**src/rtl/minv_pkg.sv**
```systemverilog
// Shared definitions for the modular-inverse X register sequencer:
// opcodes, FSM state encoding and default geometry of the register.
package minv_pkg;

  localparam int NWORDS_DEF = 16;
  localparam int WW_DEF     = 16;
  localparam int CNTW_DEF   = 8;

  localparam logic [2:0] OP_NOP  = 3'd0;
  localparam logic [2:0] OP_LOAD = 3'd1;
  localparam logic [2:0] OP_READ = 3'd2;
  localparam logic [2:0] OP_SHR  = 3'd3;
  localparam logic [2:0] OP_SET1 = 3'd4;

  typedef enum logic [2:0] {
    ST_IDLE  = 3'd0,
    ST_LOAD  = 3'd1,
    ST_READ  = 3'd2,
    ST_SHIFT = 3'd3,
    ST_SET   = 3'd4
  } state_t;

endpackage

```
**src/rtl/minv_x1_seq.sv**
```systemverilog
// Sequencer for the 256-bit X register (ring of word slices). Expands a
// single command into the exact cycle sequence of shared slice controls:
// word-serial load, non-destructive rotate readout, n-bit right shift and
// set-to-one. done/err are registered; all other outputs are decoded
// combinationally from the state and the live handshakes.
module minv_x1_seq
  import minv_pkg::*;
#(
  parameter int NWORDS = NWORDS_DEF,
  parameter int WW     = WW_DEF,
  parameter int CNTW   = CNTW_DEF
) (
  input  logic            clk,
  input  logic            rst_n,
  input  logic            cmd_valid,
  output logic            cmd_ready,
  input  logic [2:0]      cmd_op,
  input  logic [CNTW-1:0] cmd_cnt,
  input  logic            fill_in,
  input  logic [WW-1:0]   din,
  input  logic            din_valid,
  output logic            din_ready,
  output logic [WW-1:0]   dout,
  output logic            dout_valid,
  input  logic            dout_ready,
  output logic            done,
  output logic            err,
  output logic            busy,
  output logic            reg_we,
  output logic            reg_sel_cyc,
  output logic            reg_sel_rs,
  output logic            reg_set,
  output logic [WW-1:0]   reg_regin,
  output logic            reg_bit256,
  input  logic [WW-1:0]   reg_regout
);

  // word_cnt is 4 bits wide; the last beat is the one at NWORDS-1
  localparam logic [3:0] LAST_WORD = 4'(NWORDS - 1);

  state_t            state_r, state_s;
  logic [3:0]        word_cnt_r, word_cnt_s;
  logic [CNTW-1:0]   shift_cnt_r, shift_cnt_s;
  logic              done_r, done_s;
  logic              err_r, err_s;

  assign done = done_r;
  assign err  = err_r;
  assign busy = (state_r != ST_IDLE);
  assign dout = reg_regout;

  // State, counters and completion flags; synchronous active-low reset
  always_ff @(posedge clk) begin
    if (!rst_n) begin
      state_r     <= ST_IDLE;
      word_cnt_r  <= 4'd0;
      shift_cnt_r <= {CNTW{1'b0}};
      done_r      <= 1'b0;
      err_r       <= 1'b0;
    end else begin
      state_r     <= state_s;
      word_cnt_r  <= word_cnt_s;
      shift_cnt_r <= shift_cnt_s;
      done_r      <= done_s;
      err_r       <= err_s;
    end
  end

  // Next-state, counter updates and register-control decode
  always_comb begin
    state_s     = state_r;
    word_cnt_s  = word_cnt_r;
    shift_cnt_s = shift_cnt_r;
    done_s      = 1'b0;
    err_s       = 1'b0;
    cmd_ready   = 1'b0;
    din_ready   = 1'b0;
    dout_valid  = 1'b0;
    reg_we      = 1'b0;
    reg_sel_cyc = 1'b0;
    reg_sel_rs  = 1'b0;
    reg_set     = 1'b0;
    reg_regin   = {WW{1'b0}};
    reg_bit256  = 1'b0;

    case (state_r)
      ST_IDLE: begin
        cmd_ready = 1'b1;
        if (cmd_valid) begin
          case (cmd_op)
            OP_NOP: begin
              done_s = 1'b1;
            end
            OP_LOAD: begin
              state_s    = ST_LOAD;
              word_cnt_s = 4'd0;
            end
            OP_READ: begin
              state_s    = ST_READ;
              word_cnt_s = 4'd0;
            end
            OP_SHR: begin
              // a zero-length shift completes immediately without touching the register
              if (cmd_cnt != {CNTW{1'b0}}) begin
                state_s     = ST_SHIFT;
                shift_cnt_s = cmd_cnt;
              end else begin
                done_s = 1'b1;
              end
            end
            OP_SET1: begin
              state_s = ST_SET;
            end
            default: begin
              done_s = 1'b1;
              err_s  = 1'b1;
            end
          endcase
        end else begin
          state_s = ST_IDLE;
        end
      end

      ST_LOAD: begin
        din_ready = 1'b1;
        reg_regin = din;
        if (din_valid) begin
          reg_we = 1'b1;
          if (word_cnt_r == LAST_WORD) begin
            word_cnt_s = 4'd0;
            state_s    = ST_IDLE;
            done_s     = 1'b1;
          end else begin
            word_cnt_s = word_cnt_r + 4'd1;
          end
        end else begin
          reg_we = 1'b0;
        end
      end

      ST_READ: begin
        // readout rotates the ring, so after NWORDS beats the content is restored
        dout_valid = 1'b1;
        if (dout_ready) begin
          reg_we      = 1'b1;
          reg_sel_cyc = 1'b1;
          if (word_cnt_r == LAST_WORD) begin
            word_cnt_s = 4'd0;
            state_s    = ST_IDLE;
            done_s     = 1'b1;
          end else begin
            word_cnt_s = word_cnt_r + 4'd1;
          end
        end else begin
          reg_we = 1'b0;
        end
      end

      ST_SHIFT: begin
        // fill_in is the live adder carry, so it is passed through every cycle
        reg_we      = 1'b1;
        reg_sel_rs  = 1'b1;
        reg_bit256  = fill_in;
        shift_cnt_s = shift_cnt_r - CNTW'(1);
        if (shift_cnt_r == CNTW'(1)) begin
          state_s = ST_IDLE;
          done_s  = 1'b1;
        end else begin
          state_s = ST_SHIFT;
        end
      end

      ST_SET: begin
        reg_we  = 1'b1;
        reg_set = 1'b1;
        state_s = ST_IDLE;
        done_s  = 1'b1;
      end

      default: begin
        state_s = ST_IDLE;
      end
    endcase
  end

endmodule

```
**config.mk**
```make
export PLATFORM = ihp-sg13g2
export DESIGN_NAME = minv_x1_seq
export DESIGN_NICKNAME = d
export VERILOG_FILES = /design/src/rtl/minv_pkg.sv /design/src/rtl/minv_x1_seq.sv
export SDC_FILE = /design/constraint.sdc
export NUM_CORES = 1
export LEC_CHECK = 0
export BUFFER_PORTS_ARGS = -buffer_cell sg13g2_buf_2
export CORE_AREA = 18 18 96 99
export DETAILED_ROUTE_END_ITERATION = 16
export DIE_AREA = 0 0 114 117
export PLACE_DENSITY = 0.77
export SYNTH_ARGS = -nofsm -noshare
export SYNTH_HDL_FRONTEND = slang
export SYNTH_SLANG_ARGS = --single-unit
```
**constraint.sdc**
```tcl
create_clock -name clk -period 1.6 [get_ports clk]
set_input_delay 0.08 -clock clk [delete_from_list [all_inputs] [get_ports clk]]
set_output_delay 0.08 -clock clk [all_outputs]
set_load 0.1 [all_outputs]
```
---- After elaboration in Yosys (flattened, before gate mapping) ----
Index checks and enable logic that the tools add are counted.
word-level totals
  word-level logic and storage cells ...... 77
  memory bits (read-only) ................. 0
  output and inout bits ................... 43
  register bits after elaboration ......... 17
  bits in latches ......................... 0
  bits in writable memories ............... 0
  memories kept ........................... 0
  input bits .............................. 49
cells by class
  div/mod/pow operators ................... 0
  reduce and logical (&&, ||, !) cells .... 14
  bitwise operators ....................... 0
  multiply operators ...................... 0
  mux-type cells .......................... 38
  add/subtract/negate cells ............... 2
  order comparisons ....................... 0
  shift operators ......................... 0
  equal/unequal tests ..................... 18
operators with widths
  operator                                               count
  2-to-1 mux 8 bit                                       3
  case mux 3 bit (4 select lines)                        2
  2-to-1 mux 4 bit                                       5
  2-to-1 mux 1 bit                                       16
  2-to-1 mux 16 bit                                      1
  case mux 8 bit (2 select lines)                        1
  2-to-1 mux 3 bit                                       5
  == test 3 x 2 -> 1 bit, second input constant          4
  case mux 4 bit (3 select lines)                        1
  inequality test 2 bit, second input constant           5
  == test 8 x 1 -> 1 bit, second input constant          1
  AND reduction 4 bit                                    2
  nonzero test 8 bit                                     1
  subtractor 8 x 1 -> 8 bit, second input constant       1
  == test 3 x 1 -> 1 bit, second input constant          2
  == test 3 bit, second input constant                   2
  zero test 3 bit                                        2
  inequality test 6 x 2 -> 1 bit, second input constant  1
  nonzero test 3 bit                                     2
  case mux 1 bit (5 select lines)                        1
  AND reduction 5 bit                                    1
  OR reduction 5 bit                                     1
  adder 4 x 1 -> 4 bit, second input constant            1
  == test 4 bit, second input constant                   1
  9 further kinds                                        10

---- Depth between registers and ports, before layout ----
Gate-level depths: netlist of the first run.
  depth after elaboration ................. 5
  depth in mapped cells ................... 8
  mapped depth without buffers ............ 5

---- Worst setup path after synthesis of the first run ----
OpenSTA, ideal clock, no wires.
  kind .................................... register to register
  from .................................... register state_r[0]
  to ...................................... register shift_cnt_r[0]
  path slack .............................. -0.078 ns
  stages on the path, launching flop included .. 8
  arrival time ............................ 1.540 ns
  buffers on the path ..................... 2
  period minus slack after synthesis ...... 1.678 ns
  path through ............................ dfrbpq_1 -> buf_16 -> nor3_2 -> nand4_1 -> a22oi_1 -> buf_4 -> a21oi_1 -> a221oi_1
between the ends
  cells in the longest elaborated chain, start to end .. 3
  elaborated cells on any way between the ends .. 8
  those cells by class .................... eq/ne (4); mux (1); reduce/logical (3)
ends and longest elaborated chain
  item                                                                           line               source
  start: declaration                                                             minv_x1_seq.sv:41  state_t state_r, state_s;
  start signal: assignment                                                       minv_x1_seq.sv:61  state_r <= state_s;
  zero test 3 bit / == test 3 x 2 -> 1 bit (equally long branches)               minv_x1_seq.sv:86  case (state_r)
  inequality test 2 x 1 -> 1 bit (no source line), or another cell as far along  -
  AND reduction 4 bit (no source line)                                           -
  end signal: assignment                                                         minv_x1_seq.sv:57  shift_cnt_r <= {CNTW{1'b0}};
  end signal: assignment                                                         minv_x1_seq.sv:63  shift_cnt_r <= shift_cnt_s;
  end: declaration                                                               minv_x1_seq.sv:43  logic [CNTW-1:0] shift_cnt_r, shift_cnt_s;
Several ways; a longest one is shown, not always the timed one.
A chain may end at the register's enable or synchronous reset.

---- Worst setup path after layout of the first run ----
  from .................................... register state_r[0]
  to ...................................... output port reg_regin[15]
between the ends
  cells in the longest elaborated chain, start to end .. 2
ends and longest elaborated chain
  item                    line               source
  == test 3 x 1 -> 1 bit  minv_x1_seq.sv:86
  2-to-1 mux 16 bit       minv_x1_seq.sv:86
  end: declaration        minv_x1_seq.sv:33  output logic [WW-1:0] reg_regin,
No other way between the ends.

==> implementation parameters, run 1 <==
Parameter                              Value

Cells and area
  Area added between synthesis and finish ... 22.5%
  Inserted Diodes ... 0
  Net count of the finished layout ... approximately 330
  Fraction of final layout cells with drive strength greater than 1 ... 24.8%
  End-of-flow core utilization ... 52.0%

Placed design
  Worst Setup Slack post-DPL ... 345 ps
  Buffers on Ports ... 59
  RePlAce Congestion ... 0.498
  Post-DP HPWL ... 4720 um

Synthesis
  Cell types with the largest area share after synthesis ... sg13g2_dfrbpq_1 32%, sg13g2_nand2_1 8.6%, sg13g2_and2_1 8.0%, sg13g2_buf_1 6.1%, sg13g2_o21ai_1 4.8%
  Syn avg cell area ... 12.7 um^2
  Gate count after technology mapping ... 206
  Yosys reg bits ... 17
  Yosys Warn Count ... 1
  Mapped cell area ... roughly 2600 um^2
  Largest area contributor in the synthesized netlist ... sg13g2_dfrbpq_1
  Primary flip-flop cell chosen by synthesis mapping ... sg13g2_dfrbpq_1
  Post-synthesis sequential area ratio ... 31.8%
  Count of cell types in the netlist ... 32
  Area share of the largest cell type after synthesis ... 31.8%

Timing
  Slew at the pin closest to its max-slew limit ... approximately 300 ps
  Setup violation total in the final timing report ... 0
  Post-route worst setup slack ... 188 ps
  Worst slew slack as a fraction of its limit ... slightly below 90%
  Min Tclk post-route ... 1410 ps
  Number of hold violations in the final report ... 0
  Worst clock skew on the final layout ... 4.30 ps
  Final period utilization ... 88.2%
  Worst hold margin ... 74.1 ps
  Final Max Slew Viols ... 0
  Setup repair after global routing missed its margin ... false
  Peak clock frequency supported by timing ... approximately 710 MHz
  Max-fanout violation count ... 0

Global routing
  Maximum number of pins on one net before global-route repair ... 9
  Vias in the first global route ... roughly 1.5k
  Wire length of the first global-routing pass ... 9150 um
  Number of antenna violations at the first check in global routing ... 0
  Total global routing track utilization ... 5.99%
  Leftover overflow at the end of global routing ... 0

Floorplan
  Die W ... around 110 um
  FP Rows ... 21
  Die ar. ... 13300 um^2
  Die outline height ... between 100 and 150 um
  Well Taps ... 0
  Initial standard-cell utilization of the core ... 42.4%
  Core area ... 6170 um^2
  I/O pin cnt ... 92

CTS
  Source-to-sink clock delay at the later pin of the worst-skew pair ... 190 ps
  Buffer type at the clock tree root ... sg13g2_buf_4
  Number of buffers created by CTS ... 5
  Number of levels in the clock H-tree ... 2
  Bufs on Longest Clock Path ... 2
  CTS Hold Buffers Added ... 0
  Sink Count ... 17
  Clock tree from TritonCTS ... built
  Post-cts sizing count ... 0
  Setup repair bufs after CTS ... 0
  Register clock-pin slew on the reported worst setup and hold paths ... 40 ps

Hold path
  Path class of the lowest-slack min-delay path ... in -> reg

Route
  Routed Antenna Nets ... 0
  Wire length per cell after detailed routing ... 20.4 um
  Via total after detailed routing ... 1504
  Via-per-instance ratio ... 5.41
  Final wirelength ... between 5000 and 6000 um
  Initial DRC count ... approximately 110
  Number of DRC violations after detailed routing ... 0
  DRT Pass-1 Iters ... 4

Power and ir drop
  Static leakage ... 197 nW
  Largest vdd supply drop ... roughly 0.0048 V
  Cell area power density ... between 300 and 400 nW/um^2

Critical path
  Critical path endpoint category ... primary output
  Delay of the slowest cell on the worst path ... 210 ps
  Kind of start point of the critical path ... register
  WP data required ... around 1500 ps
  Data arrival time of the critical path ... between 1000 and 1500 ps
  Cell repeated most along the worst path ... sg13g2_buf_1
  Critical path fanouts, max ... 8
  Worst path cell trace ... buf_1 > nand2b_1 > nor2_1 > buf_1 > and2_1 > buf_2
  Slowest cell on the critical path ... sg13g2_buf_2
  Kind of critical path ... reg -> out

Outcome
  Outcome ... complete, no violations

Run
  Number of max-capacitance violations reported ... 0
[worst max-delay path: cells and delay by family, from the launching register on]
| family | cells | cell delay (ps) |
|---|---|---|
| buffers and inverters | 3 | 560 |
| AND/OR/NAND/NOR | 3 | 380 |
| flip-flops | 1 | 200 |
[per-stage QoR]
stage	total power (W)	cell area [um^2]	TNS, ps	cells
global route	0.00130	3210	0	278
CTS	0.00125	3210	0	278
detailed placement	0.00102	3120	0	270
floorplan	0.00102	2750	-145	222
finish	0.00125	3210	0	278
global placement	0.00102	3120	0	270
[cell usage after synthesis (5+ instances only)]
master and instances:
sg13g2_a21o_1 6, sg13g2_a21oi_1 10, sg13g2_and2_1 23, sg13g2_buf_1 22
sg13g2_dfrbpq_1 17, sg13g2_inv_1 7, sg13g2_nand2_1 31, sg13g2_nand3_1 8
sg13g2_nand3b_1 5, sg13g2_nand4_1 5, sg13g2_nor2_1 11, sg13g2_nor3_1 9
sg13g2_o21ai_1 14
[cells in the final DEF (no fill, tap or decap), types with 2 or more instances in the layout]
master            n
sg13g2_mux2_1     3
sg13g2_nand3_1    8
sg13g2_and3_1     2
sg13g2_buf_2     59
sg13g2_and4_1     2
sg13g2_tiehi     17
sg13g2_nand4_1    5
sg13g2_a21oi_1   10
sg13g2_a21o_1     6
sg13g2_nor3_1     9
sg13g2_inv_1     10
sg13g2_nand2b_1   4
sg13g2_nand2_1   30
sg13g2_xnor2_1    2
sg13g2_and2_1    23
sg13g2_a221oi_1   3
sg13g2_a22oi_1    2
sg13g2_o21ai_1   14
sg13g2_nor2_1    10
sg13g2_nand3b_1   5
sg13g2_dfrbpq_1  16
sg13g2_buf_4      5
sg13g2_buf_1     16
sg13g2_nor2b_1    3
sg13g2_nor4_1     3
sg13g2_or2_1      4
[layer usage]
| metal | up-vias | GRT usage (%) | routed length, um |
|---|---|---|---|
| Metal5 | - | 0 | 0 |
| Metal1 | 821 | - | - |
| Metal3 | 18 | 9.89 | 2610 |
| Metal4 | 0 | 0.0693 | 85 |
| Metal2 | 665 | 14.4 | 2990 |
[final timing paths]
path / from / end / slack, ps / depth (start not counted)
max: state_r[0] / reg_regin[15] / 190 / 6
min: cmd_valid / err / 70 / 3
max reg2reg: state_r[2] / shift_cnt_r[7] / 350 / 7
min reg2reg: word_cnt_r[3] / word_cnt_r[3] / 320 / 2
[layout make-up]
cell class	count	area, um^2
fill	382	2960
multi-input combinational	153	1470
sequential	17	835
timing repair buffer	75	651
tie	17	123
clock buffer	5	72.6
inverter	8	45.4
clock inverter	3	16.3
[kinds of logic (layout without fill, tap and decap cells)]
logic type / Yosys count / in the layout / share of synthesized area, %
buffers and inverters: 35 / 91 / 12.3
AOI/OAI and AO/OA: 35 / 35 / 13.7
and+or+nand+nor: 112 / 112 / 38.2
other: 1 / 17 / 0.277
DFF: 17 / 17 / 31.8
muxes: 3 / 3 / 2.08
xor gates and xnor gates: 3 / 3 / 1.66
[state kept, by name, indices dropped and copies added, names as in the netlist]
register / count
done: 1
word_cnt_r: 4
shift_cnt_r: 8
err: 1
state_r: 3
[report_power, final]
| group | switching (W) | total [W] | internal (W) |
|---|---|---|---|
| Clock | 0.000108 | 0.000229 | 0.000120 |
| Sequential | 0.00000831 | 0.000604 | 0.000596 |
| Combinational | 0.000300 | 0.000413 | 0.000113 |
| Total | 0.000416 | 0.00125 | 0.000829 |
Power figures use the tool's default switching activity.
==> run 2, diff against run 1 <==
==> constraint.sdc (replaced) <==
create_clock -name clk -period 1.6 [get_ports clk]
set_input_delay 0.08 -clock clk [delete_from_list [all_inputs] [get_ports clk]]
set_output_delay 0.08 -clock clk [all_outputs]
set_load 0.01 [all_outputs]
==> run 2 against run 1 <==
Sequential power hardly changed. Setup slack better by 60 ps. Hold slack better by 5.3 ps. Critical path depth did not move. Total power decreased by 14%. Largest cell class unchanged.
==> implementation parameters, run 2 (synthesized netlist as in run 1, its figures left out) <==
Parameter                              Value

Outcome
  Outcome ... complete, no violations

Timing
  Max-fanout violation count ... 0
  Min Tclk post-route ... 1350 ps
  Worst slew slack as a fraction of its limit ... about 88%
  Slew at the pin closest to its max-slew limit ... 310 ps
  Setup_tns ... 0 ps
  Peak clock frequency supported by timing ... 739 MHz
  Number of hold violations in the final report ... 0
  Worst clock skew on the final layout ... ~4 ps
  Final Max Slew Viols ... 0
  Setup repair after global routing missed its margin ... false
  Final period utilization ... 84.5%
  Worst hold margin ... slightly below 80 ps
  Setup violation total in the final timing report ... 0

Global routing
  Leftover overflow at the end of global routing ... 0
  Maximum number of pins on one net before global-route repair ... 9
  Total global routing track utilization ... under 10%
  Wire length of the first global-routing pass ... 8960 um
  Number of antenna violations at the first check in global routing ... 0
  Vias in the first global route ... 1494

Placed design
  Post-DP HPWL ... 4830 um
  Instance count after placement with tap cells included ... 269
  RePlAce Congestion ... 0.498
  Post-Place Cell Area ... a little over 3000 um^2
  Buffers on Ports ... 59

Power and ir drop
  Final Total Pwr ... 0.00107 W
  Cell area power density ... 335 nW/um^2
  Largest vdd supply drop ... 0.00260 V
  Static leakage ... 198 nW

Critical path
  Delay of the slowest cell on the worst path ... 210 ps
  Crit-path leading delay family ... buffers and inverters
  R2r endpoint ... shift_cnt_r[5]
  Setup slack on the worst flop-to-flop path ... 350 ps
  Reg2Reg Depth ... 5
  Cell repeated most along the worst path ... sg13g2_buf_1
  Slowest cell on the critical path ... sg13g2_dfrbpq_1
  CP Buf/Inv Count ... 3
  Kind of start point of the critical path ... register
  Data arrival time of the critical path ... 1270 ps
  Kind of critical path ... reg -> out
  Critical path endpoint category ... primary output
  WP data required ... 1520 ps
  Critical path fanouts, max ... 8
  Worst path cell trace ... buf_1 > nand2b_1 > nor2_1 > buf_1 > and2_1 > buf_2
  Launching point of the worst reg2reg path ... state_r[2]

Route
  Wire length per cell after detailed routing ... 20.9 um
  Initial DRC count ... 88
  Metal2 Wirelength ... 2720 um
  DRT Pass-1 Iters ... 4
  Routed Antenna Nets ... 0
  Wire length on Metal4 ... roughly 150 um
  Final wirelength ... 5780 um
  Number of DRC violations after detailed routing ... 0
  Routed length on Metal3 ... 2910 um
  Via total after detailed routing ... 1514
  Via-per-instance ratio ... 5.47

Floorplan
  Die outline height ... 117 um
  Die ar. ... 13300 um^2
  Die W ... roughly 110 um
  FP Rows ... 21
  I/O pin cnt ... approximately 90
  Core area ... between 6000 and 7000 um^2
  Initial standard-cell utilization of the core ... 42.4%
  Well Taps ... 0

Cells and area
  Inserted Diodes ... 0
  Net count of the finished layout ... 325
  Final Non-Filler Cells ... 277
  Number of flip-flops under the largest register name ... 8
  Most frequent cells in the layout ... 59 x sg13g2_buf_2, 31 x sg13g2_nand2_1, 23 x sg13g2_and2_1
  Most frequent standard cell in the layout excluding fill and tap cells ... sg13g2_buf_2
  Area added between synthesis and finish ... 21.9%
  Fraction of final layout cells with drive strength greater than 1 ... 23.8%
  Most flops, register ... shift_cnt_r
  Largest registers ... shift_cnt_r x8, word_cnt_r x4, state_r x3
  Cell area after layout ... 3190 um^2

CTS
  Number of buffers created by CTS ... 5
  Sink Count ... 17
  Source-to-sink clock delay at the later pin of the worst-skew pair ... 190 ps
  Setup repair bufs after CTS ... 0
  Clock tree from TritonCTS ... built
  Bufs on Longest Clock Path ... 2
  Number of levels in the clock H-tree ... 2
  Register clock-pin slew on the reported worst setup and hold paths ... 40 ps
  Buffer type at the clock tree root ... sg13g2_buf_4
  Post-cts sizing count ... 0
  CTS Hold Buffers Added ... 0

Hold path
  Worst min-delay path startpoint ... cmd_valid
  Hold Path Depth ... 3
  Worst Hold Path EP ... err
  Path class of the lowest-slack min-delay path ... in -> reg

Run
  Number of max-capacitance violations reported ... 0
run 2: cell count changes in the layout (fill, tap and decap cells not counted):
cell | before | now
sg13g2_dfrbpq_1 | 16 | 17
sg13g2_nor2_2 | 1 | 0
sg13g2_nor2_1 | 10 | 11
sg13g2_dfrbpq_2 | 1 | 0
sg13g2_buf_1 | 16 | 15
sg13g2_nand2_2 | 1 | 0
sg13g2_nand2_1 | 30 | 31
run 2: worst register-to-register path, stage by stage (launching register included):
cell and delay (ps):
sg13g2_dfrbpq_1 220, sg13g2_nand3b_1 220, sg13g2_a22oi_1 290, sg13g2_buf_1 220, sg13g2_a21o_1 140, sg13g2_nand2_1 50
run 2: layout make-up:
class | instances | area [um^2]
Timing Repair Buffer | 74 | 644
Tie cell | 17 | 123
Clock buffer | 5 | 72.6
Fill cell | 381 | 2980
Sequential cell | 17 | 833
Inverter | 8 | 45.4
Multi-Input combinational cell | 153 | 1460
Clock inverter | 3 | 16.3
run 2: stage by stage:
| step | worst slack [ps] | utilization (%) |
|---|---|---|
| floorplan | 428 | - |
| global placement | 400 | 50.3 |
| detailed placement | 360 | 50.3 |
| CTS | 221 | 51.7 |
| global route | 82.5 | 51.7 |
| finish | 248 | 51.7 |
run 2: where the power goes:
part	internal, W	total [W]	switching (W)
Sequential	0.000595	0.000604	0.00000847
Combinational	0.000111	0.000239	0.000128
Clock	0.000120	0.000226	0.000106
run 2: worst max-delay path by stage:
stage | cells past startpoint | from | slack, ps | to
floorplan | 8 | state_r[0] | 430 | shift_cnt_r[7]
global placement | 6 | state_r[0] | 400 | word_cnt_r[1]
detailed placement | 5 | state_r[2] | 360 | shift_cnt_r[6]
CTS | 6 | state_r[0] | 220 | reg_regin[1]
global route | 6 | state_r[0] | 80 | reg_regin[1]
finish | 6 | state_r[0] | 250 | reg_regin[1]
run 2: routing by layer:
metal / vias up / part of all wire, % / GRT usage, %
Metal4: 0 / 2.5 / 0.139
Metal1: 815 / - / -
Metal5: - / 0 / 0
Metal2: 662 / 47 / 13.6
Metal3: 37 / 50 / 10.4
==> run 3, diff against run 2 <==
--- a/config.mk
+++ b/config.mk
@@ -6,9 +6,9 @@
 export NUM_CORES = 1
 export LEC_CHECK = 0
 export BUFFER_PORTS_ARGS = -buffer_cell sg13g2_buf_2
-export CORE_AREA = 18 18 96 99
+export CORE_AREA = 18 18 98 101
 export DETAILED_ROUTE_END_ITERATION = 16
-export DIE_AREA = 0 0 114 117
+export DIE_AREA = 0 0 116 119
 export PLACE_DENSITY = 0.77
 export SYNTH_ARGS = -nofsm -noshare
 export SYNTH_HDL_FRONTEND = slang
==> constraint.sdc (replaced) <==
create_clock -name clk -period 1.22 [get_ports clk]
set_input_delay 0.061 -clock clk [delete_from_list [all_inputs] [get_ports clk]]
set_output_delay 0.061 -clock clk [all_outputs]
set_load 0.01 [all_outputs]
==> run 3 against run 2 <==
First-iteration DRC count decreased by 3.4%. Final cell count increased by 1.8%. Sequential cell count unchanged. Clock skew decreased by 1.7 ps. Total power increased by 32%. Core utilization decreased by 0.19 points. Design area increased by 2.1%. Register-to-register slack got worse by 260 ps. Die area increased by 3.5%. Sequential power increased by 32%. Critical path type unchanged. Critical endpoint is now reg_regin[14]. Largest power group unchanged. Highest routed layer unchanged.
==> implementation parameters, run 3 (synthesized netlist as in run 1, its figures left out) <==
Parameter                              Value

Route
  Number of DRC violations after detailed routing ... 0
  Wire length on Metal4 ... 197 um
  Final wirelength ... 5680 um
  Metal2 Wirelength ... 2580 um
  Routed length on Metal3 ... 2910 um
  DRT Pass-1 Iters ... 4
  Routed Antenna Nets ... 0
  Initial DRC count ... 85
  Wire length per cell after detailed routing ... 20.1 um
  Via total after detailed routing ... 1581
  Via-per-instance ratio ... 5.61

Floorplan
  Initial standard-cell utilization of the core ... 41.4%
  FP Rows ... 21
  Die outline height ... between 100 and 150 um
  I/O pin cnt ... between 90 and 100
  Die ar. ... about 14000 um^2
  Die W ... 116 um
  Well Taps ... 0
  Core area ... 6330 um^2

Cells and area
  Combined flip-flop and latch cell area ... 835 um^2
  Area added between synthesis and finish ... 24.4%
  Inserted Diodes ... 0
  Footprint of the multi-input gates ... 1460 um^2
  Net count of the finished layout ... 330
  Fraction of final layout cells with drive strength greater than 1 ... 26.2%
  End-of-flow core utilization ... between 50% and 60%
  Most frequent standard cell in the layout excluding fill and tap cells ... sg13g2_buf_2
  Number of flip-flops under the largest register name ... 8
  Most frequent cells in the layout ... 63 x sg13g2_buf_2, 31 x sg13g2_nand2_1, 23 x sg13g2_and2_1
  Largest registers ... shift_cnt_r x8, word_cnt_r x4, state_r x3
  Final Non-Filler Cells ... 282
  Fillers ... 373
  Most flops, register ... shift_cnt_r

Hold path
  Hold Path Depth ... 3
  Worst Hold Path EP ... err
  Worst min-delay path startpoint ... cmd_valid
  Path class of the lowest-slack min-delay path ... in -> reg

Timing
  Max-fanout violation count ... 0
  Setup violation total in the final timing report ... 0
  Peak clock frequency supported by timing ... 877 MHz
  Final Max Slew Viols ... 0
  Worst hold margin ... ~67 ps
  Min Tclk post-route ... 1140 ps
  Number of hold violations in the final report ... 0
  Worst slew slack as a fraction of its limit ... 88.8%
  Worst clock skew on the final layout ... approximately 2.2 ps
  Final period utilization ... 93.4%
  Slew at the pin closest to its max-slew limit ... around 280 ps
  Setup_tns ... 0 ps

Critical path
  Setup slack on the worst flop-to-flop path ... 90 ps
  Cell repeated most along the worst path ... sg13g2_buf_2
  Worst path cell trace ... buf_4 > nand2b_1 > nor2_1 > buf_2 > buf_1 > and2_1 > buf_2
  Kind of start point of the critical path ... register
  Critical path fanouts, max ... 7
  Delay of the slowest cell on the worst path ... 210 ps
  Data arrival time of the critical path ... 1080 ps
  Critical path endpoint category ... primary output
  Kind of critical path ... reg -> out
  R2r endpoint ... word_cnt_r[1]
  Slowest cell on the critical path ... sg13g2_dfrbpq_1
  WP data required ... around 1200 ps
  Crit-path leading delay family ... buffers and inverters
  CP Buf/Inv Count ... 4
  Reg2Reg Depth ... 6
  Launching point of the worst reg2reg path ... state_r[1]

CTS
  Bufs on Longest Clock Path ... 2
  Number of levels in the clock H-tree ... 2
  Sink Count ... 17
  Number of buffers created by CTS ... 5
  Register clock-pin slew on the reported worst setup and hold paths ... approximately 40 ps
  Clock tree from TritonCTS ... built
  Buffer type at the clock tree root ... sg13g2_buf_4
  CTS Hold Buffers Added ... 0
  Source-to-sink clock delay at the later pin of the worst-skew pair ... 180 ps

Placed design
  RePlAce Congestion ... 0.606
  Buffers on Ports ... between 50 and 60
  Post-DP HPWL ... 4780 um
  Instance count after placement with tap cells included ... 273

Run
  Number of max-capacitance violations reported ... 0

Global routing
  Metal2 Resource Use GR ... 12.8%
  Total global routing track utilization ... between 5 and 6%
  GR Util Metal3 ... 9.86%
  Leftover overflow at the end of global routing ... 0
  Most used routing layer ... Metal2
  Wire length of the first global-routing pass ... 8840 um
  Maximum number of pins on one net before global-route repair ... 9
  Vias in the first global route ... about 1.5k
  Metal4 capacity usage during global routing ... 0.140%
  Number of antenna violations at the first check in global routing ... 0

Power and ir drop
  Final Total Pwr ... 0.00141 W
  Cell area power density ... 431 nW/um^2
  Largest vdd supply drop ... 0.00424 V
  Static leakage ... 208 nW

Outcome
  Outcome ... complete, no violations
==> run 3: cell types whose count changed in the layout (fill, tap and decap cells not counted), sizes merged <==
cell / previous run / this run
buf: 79 / 84
==> run 3: final cells by class <==
cell class	instances	area share [%]
flip-flops and latches	17	25.6
repair buffers	79	21.8
multi-input cells	153	44.7
clock buffers	5	2.23
inverters	8	1.39
tie cells	17	3.78
clock inverters	3	0.501
==> run 3: worst max-delay path by stage <==
stage                     from             end  cells after the start
floorplan           state_r[0]  shift_cnt_r[7]                      8
global placement    state_r[2]  shift_cnt_r[7]                      7
detailed placement  state_r[1]   word_cnt_r[1]                      6
CTS                 state_r[1]    reg_regin[9]                      7
global route        state_r[1]   reg_regin[14]                      7
finish              state_r[1]   reg_regin[14]                      7
==> run 3: worst register-to-register path: stages (launching register included) <==
cell and delay (ps):
sg13g2_dfrbpq_1 220, sg13g2_buf_4 130, sg13g2_nand2_1 70, sg13g2_mux2_1 160, sg13g2_a21oi_1 190, sg13g2_nand4_1 170, sg13g2_a21oi_1 80
==> run 3: what timing repair did <==
action / in CTS / in global routing
gates resized for setup: 2 / 7
setup buffers: 0 / 1
endpoints found under the setup margin: 11 / 16
==> run 3: through the flow <==
step / worst slack, ps / area (um^2)
final: 80.2 / 3260
after CTS: 9.86 / 3230
after global routing: -12.2 / 3260
after global placement: 93.6 / 3140
after detailed placement: 68.7 / 3140
after floorplan: 47.7 / 2740
==> run 3: power breakdown <==
part | internal (W) | switching, W
Combinational | 0.000159 | 0.000169
Clock | 0.000158 | 0.000126
Sequential | 0.000782 | 0.0000122
==> run 3: routing by layer <==
layer | vias to the layer above | share of wire (%)
Metal2 | 705 | 45
Metal4 | 0 | 3.5
Metal1 | 828 | -
Metal5 | - | 0
Metal3 | 48 | 51
